$ cat src/rtl/reg_file.sv
// RV32I integer register file: two combinational read ports with same-cycle
// write-back bypass, one write port, and a pending-write scoreboard for RAW stalls.
module reg_file #(
    parameter int XLEN  = 32,
    parameter int NREGS = 32,
    parameter int AW    = $clog2(NREGS)
) (
    input  logic             clk,
    input  logic             rst_n,
    input  logic [AW-1:0]    rs1_addr,
    input  logic [AW-1:0]    rs2_addr,
    output logic [XLEN-1:0]  rs1_data,
    output logic [XLEN-1:0]  rs2_data,
    input  logic             rd_we,
    input  logic [AW-1:0]    rd_addr,
    input  logic [XLEN-1:0]  rd_data,
    input  logic             issue_valid,
    input  logic [AW-1:0]    issue_rd,
    input  logic             use_rs1,
    input  logic             use_rs2,
    output logic             stall,
    output logic [NREGS-1:0] busy_vec
);

    logic [XLEN-1:0]  regs [NREGS];
    logic [NREGS-1:0] busy;
    logic [NREGS-1:0] busy_next;
    logic             byp1;
    logic             byp2;
    logic             stall_c;

    // A pending source is not a hazard when its producer is writing back right now.
    assign byp1    = rd_we && (rd_addr == rs1_addr);
    assign byp2    = rd_we && (rd_addr == rs2_addr);
    assign stall_c = (use_rs1 && busy[rs1_addr] && !byp1) ||
                     (use_rs2 && busy[rs2_addr] && !byp2);

    assign stall    = stall_c;
    assign busy_vec = busy;

    always_comb begin
        rs1_data = '0;
        if (rst_n && (rs1_addr != '0)) begin
            if (byp1) begin
                rs1_data = rd_data;
            end else begin
                rs1_data = regs[rs1_addr];
            end
        end
    end

    always_comb begin
        rs2_data = '0;
        if (rst_n && (rs2_addr != '0)) begin
            if (byp2) begin
                rs2_data = rd_data;
            end else begin
                rs2_data = regs[rs2_addr];
            end
        end
    end

    // Set is applied after clear so a new producer issued in the same cycle wins.
    always_comb begin
        busy_next = busy;
        for (int r = 1; r < NREGS; r++) begin
            if (rd_we && (rd_addr == AW'(r))) begin
                busy_next[r] = 1'b0;
            end
            if (issue_valid && !stall_c && (issue_rd == AW'(r))) begin
                busy_next[r] = 1'b1;
            end
        end
        busy_next[0] = 1'b0;
    end

    always_ff @(posedge clk or negedge rst_n) begin
        if (!rst_n) begin
            for (int r = 0; r < NREGS; r++) begin
                regs[r] <= '0;
            end
            busy <= '0;
        end else begin
            busy <= busy_next;
            if (rd_we && (rd_addr != '0)) begin
                regs[rd_addr] <= rd_data;
            end
        end
    end

endmodule

$ cat config.mk
export PLATFORM = asap7
export DESIGN_NAME = reg_file
export DESIGN_NICKNAME = d
export VERILOG_FILES = /design/src/rtl/reg_file.sv
export SDC_FILE = /design/constraint.sdc
export NUM_CORES = 2
export LEC_CHECK = 0
export ABC_AREA = 1
export BUFFER_PORTS_ARGS = -buffer_cell BUFx2_ASAP7_75t_R
export CAP_MARGIN = 20
export CORE_MARGIN = 3
export CORE_UTILIZATION = 45
export CORNER = BC
export DETAILED_ROUTE_END_ITERATION = 8
export HOLD_SLACK_MARGIN = 3.0
export PLACE_DENSITY = 0.66
export SLEW_MARGIN = 20
export SYNTH_ARGS = -nofsm -noshare
export SYNTH_HDL_FRONTEND = slang
export SYNTH_SLANG_ARGS = --single-unit
$ cat constraint.sdc
# times in ps, capacitances in fF
create_clock -name clk -period 360 [get_ports clk]
set_input_delay 72 -clock clk [delete_from_list [all_inputs] [get_ports clk]]
set_output_delay 72 -clock clk [all_outputs]
set_load 1 [all_outputs]
# After elaboration in Yosys (flattened, before gate mapping)
# Index checks and enable logic that the tools add are counted.
[word_totals]
regBits = 1055
latchBits = 0
mem_bits_rw = 0
romBits = 0
input_bits = 58
elab_cells = 326
n_memories = 0
[op_classes]
addsub = 0
n_mul = 0
div = 0
magnitude_cmp = 6
n_eq_ne = 64
n_shift = 0
muxes = 79
bitwise = 3
n_reduce_logical = 111
[op_table]
columns = ["operator", "count"]
rows = [
  ["$bwmux W1024", 1],
  ["$bmux W32 S5", 2],
  ["$mux W32", 9],
  ["$demux W32 S5", 1],
  ["$eq A5 B5 Y1 const B", 32],
  ["$eq A5 B4 Y1 const B", 16],
  ["$logic_and A1 B1 Y1", 73],
  ["$mux W1", 64],
  ["$reduce_bool A2 Y1", 31],
  ["$eq A5 B3 Y1 const B", 8],
  ["$eq A5 B2 Y1 const B", 4],
  ["$ge A6 B6 Y1 const B", 3],
  ["$not A5 Y6", 3],
  ["$reduce_bool A5 Y1", 3],
  ["$lt A5 B6 Y1 const B", 2],
  ["$bmux W1 S5", 2],
  ["$eq A5 B1 Y1 const B", 2],
  ["$eq A5 B5 Y1", 2],
  ["$lt A6 B1 Y1 const B", 1],
  ["$logic_not A1 Y1", 3],
  ["$logic_or A1 B1 Y1", 1],
]

# Longest topological paths before layout
[depth]
depth_word = 9
mapped_depth = 13

# Least setup slack after synthesis
# Ideal clock, no wire load.
[synth_timing]
kind = "input to output"
start = "in rs1_addr[0]"
end = "out rs1_data[14]"
arrival_ps = 236.8
required_ps = 288.0
slack_ps = 51.2
path_stages = 11
n_path_buf = 4
path_cell_list = "BUFx6f -> INVx6 -> NOR2x2 -> BUFx6f -> BUFx3 -> BUFx3 -> NAND2x1 -> AND4x1 -> OAI21x1 -> OAI21x1 -> AOI21x1"
[synth_between]
elab_chain_cells = 6
elab_cells_between_ends = 10
cone_classes = "eq/ne: 1; mux: 5; bitwise: 1; reduce/logical: 3"
[synth_lines]
columns = ["item", "line", "source"]
rows = [
  ["start, declared", "10", "input logic [AW-1:0] rs1_addr,"],
  ["$not A5 Y6 (implied by the code)", "47", "rs1_data = regs[rs1_addr];"],
  ["$bmux W32 S5", "47", ""],
  ["$mux W32 (implied by the code) (2 in series)", "47", ""],
  ["$mux W32", "44", "if (byp1) begin"],
  ["$mux W32 (*)", "43", "if (rst_n && (rs1_addr != '0)) begin"],
  ["end, declared", "12", "output logic [XLEN-1:0] rs1_data,"],
]
# Mark *: on every way between the ends. The rest lies on a longest branch, timed or not. The select of a mux whose other input is x is not followed.

# Final worst setup path
[layout_timing]
start = "in rs1_addr[0]"
end = "out rs1_data[3]"
# The elaborated chain is that of the path after synthesis.

==> impl_metrics.env <==
export IMPL_status="finished, violations left"
export IMPL_violations="slew limit, setup timing"
export IMPL_cts_max_path_buffers=3
export IMPL_yosysTopAreaCell="DFFASRHQNx1"
export IMPL_clock_sinks=1023
export IMPL_drc=0
export IMPL_drive_gt1_frac=0.186
export IMPL_place_hpwl_um=23500
export IMPL_cts_root_buf="BUFx16f"
export IMPL_final_util=0.520
export IMPL_rr_endpoint="busy_vec[7]$_DFFE_PN0P_"
export IMPL_fin_crit_ps=376
export IMPL_ys_warn_count=1
export IMPL_avgViaCountPerCell=8.78
export IMPL_fin_cells=9597
export IMPL_hold_viol=0
export IMPL_die_h_um=52.9
export IMPL_dr_first_iter_drc_count=2446
export IMPL_hold_start="rd_data[0]"
export IMPL_tritoncts="done"
export IMPL_avgSynthCellArea_um2=0.125
export IMPL_highest_layer="M6"
export IMPL_place_gp_congestion=0.629
export IMPL_path_delay_family="compound AO/OA/AOI/OAI gates"
export IMPL_switching_share=0.337
export IMPL_core_mm2=0.00217
export IMPL_drv_cap=0
export IMPL_ff2ff_setup_slack_ps=131
export IMPL_placed_cell_area_mm2=0.00107
export IMPL_synthArstFlopShare=1.00
export IMPL_synthXorXnorAreaFrac=0.00164
export IMPL_critical_path_class="input pin to output port"
export IMPL_total_leakage_power_nw=558
export IMPL_die_w_um=52.9
export IMPL_dieArea_mm2=0.00279
export IMPL_critPathMaxStageDelay_ps=28
export IMPL_grt_pass1_vias=68823
export IMPL_routed_wl_um=35000
export IMPL_slew_limit_headroom=-0.0222
export IMPL_vias=84228
export IMPL_startpoint_type="input pin"
export IMPL_r2r_cells=11
export IMPL_power_density_mw_per_mm2=11700
export IMPL_place_inst=9326
export IMPL_period_share=1.04
export IMPL_grt_first_pass_wirelength_um=47200
export IMPL_m3WireLength_um=16500
export IMPL_wl_m2_um=10600
export IMPL_worstMarginPinSlew_ps=327
export IMPL_ios=155
export IMPL_holdPathStages=2
export IMPL_synth_compound_area_frac=0.342
export IMPL_p_clk_frac=0.307
export IMPL_ys_ff_latch=1023
export IMPL_start_util=0.454
export IMPL_path_clk_slew_ps=20
export IMPL_area_growth_pct=14.5
export IMPL_worst_slack_ps=-15.6
export IMPL_max_freq_ghz=2.66
export IMPL_report_final_slew_viol_count=10
export IMPL_clk_latency_ps=82
export IMPL_crit_top_cell="AOI21x1"
export IMPL_cp_arrival_ps=304
export IMPL_synthAdderAreaFrac=0
export IMPL_grt_max_degree=123
export IMPL_total_power_w=0.0133
export IMPL_cp_max_fo=39
export IMPL_place_port_buffers=153
export IMPL_crit_slowest_cell="NAND2x1"
export IMPL_postRouteAntennaNets=0
export IMPL_grt_use_total=0.141
export IMPL_hold_end="regs[896]$_DFFE_PN0P_"
export IMPL_path_cells="BUFx12f > BUFx3 > BUFx6f > NAND2x1 > AO21x1 > AOI21x1 > OAI21x1 > AOI21x1 > NOR2x1 > AOI21x1 > BUFx2"
export IMPL_antennaDiodeCount=0
export IMPL_critPathBufInv=4
export IMPL_yosysSeqAreaShare=0.393
export IMPL_overflow=0
export IMPL_grt_setup_unrepaired="yes"
export IMPL_peakVddDrop_mv=5.66
export IMPL_seq_power_share=0.383
export IMPL_hold_path_class="input pin to flip-flop"
export IMPL_synth_comb_area_leader="compound AO/OA/AOI/OAI gates"
export IMPL_synth_simple_area_share=0.166
export IMPL_p_int_w=0.00881
export IMPL_synth_ff_type="DFFASRHQNx1"
export IMPL_worstReg2RegStart="busy_vec[26]$_DFFE_PN0P_"
export IMPL_pwr_share_comb=0.310
export IMPL_power_switching_w=0.00448
export IMPL_cp_required_ps=288
export IMPL_m4_wirelength_um=6960
export IMPL_synth_cell_types=40
export IMPL_synth_cells=7892
export IMPL_drtPass1Iterations=8
export IMPL_synth_top_area_frac=0.393
export IMPL_final_net_count=9179
export IMPL_rows=172
export IMPL_ctsHtreeMaxLevel=2
export IMPL_end_kind="output port"
export IMPL_synth_area_leaders="DFFASRHQNx1 (39%), AO21x1 (17%), NOR2x1 (8.2%)"
export IMPL_stdcell_area_mm2=0.00113
export IMPL_syn_area_um2=988
export IMPL_clock_skew_ps=7.16
export IMPL_wl_per_cell_um=3.65
export IMPL_cts_buffers=56
export IMPL_hold_slack_ps=17.0
export IMPL_setup_viol=34
-- how the worst max path moves through the flow --
stage / from / endpoint / slack (ps) / depth (start not counted)
2_1_floorplan: rs1_addr[0] / rs1_data[14] / 51 / 11
3_5_place_dp: rs1_addr[0] / rs1_data[3] / -18 / 11
5_1_grt: rs1_addr[0] / rs1_data[21] / -20 / 13
6_report: rs1_addr[0] / rs1_data[3] / -16 / 11
4_1_cts: rs2_addr[1] / rs2_data[8] / -1 / 11
3_3_place_gp: rs1_addr[0] / rs1_data[3] / -16 / 11
-- stage by stage --
| step | setup WS, ps | setup TNS (ps) |
|---|---|---|
| floorplan | 51.2 | 0 |
| global placement | -15.6 | -160 |
| global route | -19.5 | -488 |
| detailed placement | -18.0 | -182 |
| finish | -15.6 | -182 |
| CTS | -1.40 | -4.85 |
-- synthesized netlist by cell type, types with 2 or more instances --
cell type / count
BUFx5: 4
OR4x1: 3
AOI211x1: 111
AO221x1: 74
BUFx3: 41
OR5x1: 31
BUFx2: 699
DFFASRHQNx1: 1023
AND3x1: 130
OA211x2: 30
AND2x2: 14
NAND2x1: 705
OA21x2: 575
AOI22x1: 6
AOI221x1: 51
NOR2x1: 921
AO32x1: 33
AND4x1: 32
INVx1: 907
BUFx6f: 8
OR3x1: 10
XNOR2x2: 4
INVx2: 6
AOI21x1: 324
AO22x1: 10
OAI21x1: 171
AO21x1: 1944
XOR2x2: 5
NAND3x1: 2
OA22x2: 5
NOR2x2: 2
OAI22x1: 2
NAND2x2: 2
-- sequential cells by signal, summed over array words and instances (netlist names) --
register / cells
busy_vec: 31
regs: 992
-- placed cells by master, fill, tap and decap left out, drive strengths merged, types with 171 or more instances in the layout --
master	n
BUF	986
AO21	1944
INV	931
OAI21	171
AOI21	324
TIEHI	1023
DFFASRHQN	1023
NOR2	923
OA21	575
NAND2	707
-- repair_timing --
action | CTS | global route
gates cloned | 1 | 37
setup buffers | 10 | 104
pin swaps | 9 | 133
resized for setup | 30 | 257
hold buffers | 17 | 0
endpoints found under the hold margin | 82 | 0
setup endpoints to repair | 35 | 62
-- layer usage --
metal	vias up	global-route usage
M7	-	0
M6	0	0.000722
M5	28	0.0227
M4	680	0.0566
M3	9020	0.280
M2	46895	0.326
M1	27605	-
-- logic make-up (layout without fill, tap and decap cells) --
logic type                count (synthesis)  in the layout
xor gates and xnor gates                 10             10
and+or+nand+nor                        1853           1853
buffers and inverters                  1667           1919
DFF                                    1023           1023
other                                     2           1024
AOI/OAI and AO/OA                      3337           3337
-- power by group through the flow --
stage	sequential, W	combinational [W]	clock (W)
5_1_grt	0.00512	0.00427	0.00418
4_1_cts	0.00508	0.00393	0.00406
6_report	0.00509	0.00412	0.00408
3_3_place_gp	0.00515	0.00386	0
2_1_floorplan	0.00507	0.00319	0
3_5_place_dp	0.00515	0.00389	0
-- layout make-up --
type                    count  area [um2]
tie cells                1024        44.8
fillers                 11228        1040
clock buffers              85        28.8
repair inverters            1       0.146
well taps                 431        12.6
clock inverters            18        2.08
flip-flops and latches   1023         388
repair buffers            901         108
inverters                 914        40.6
multi-input cells        5200         506
(Power assumes the default switching activity.)
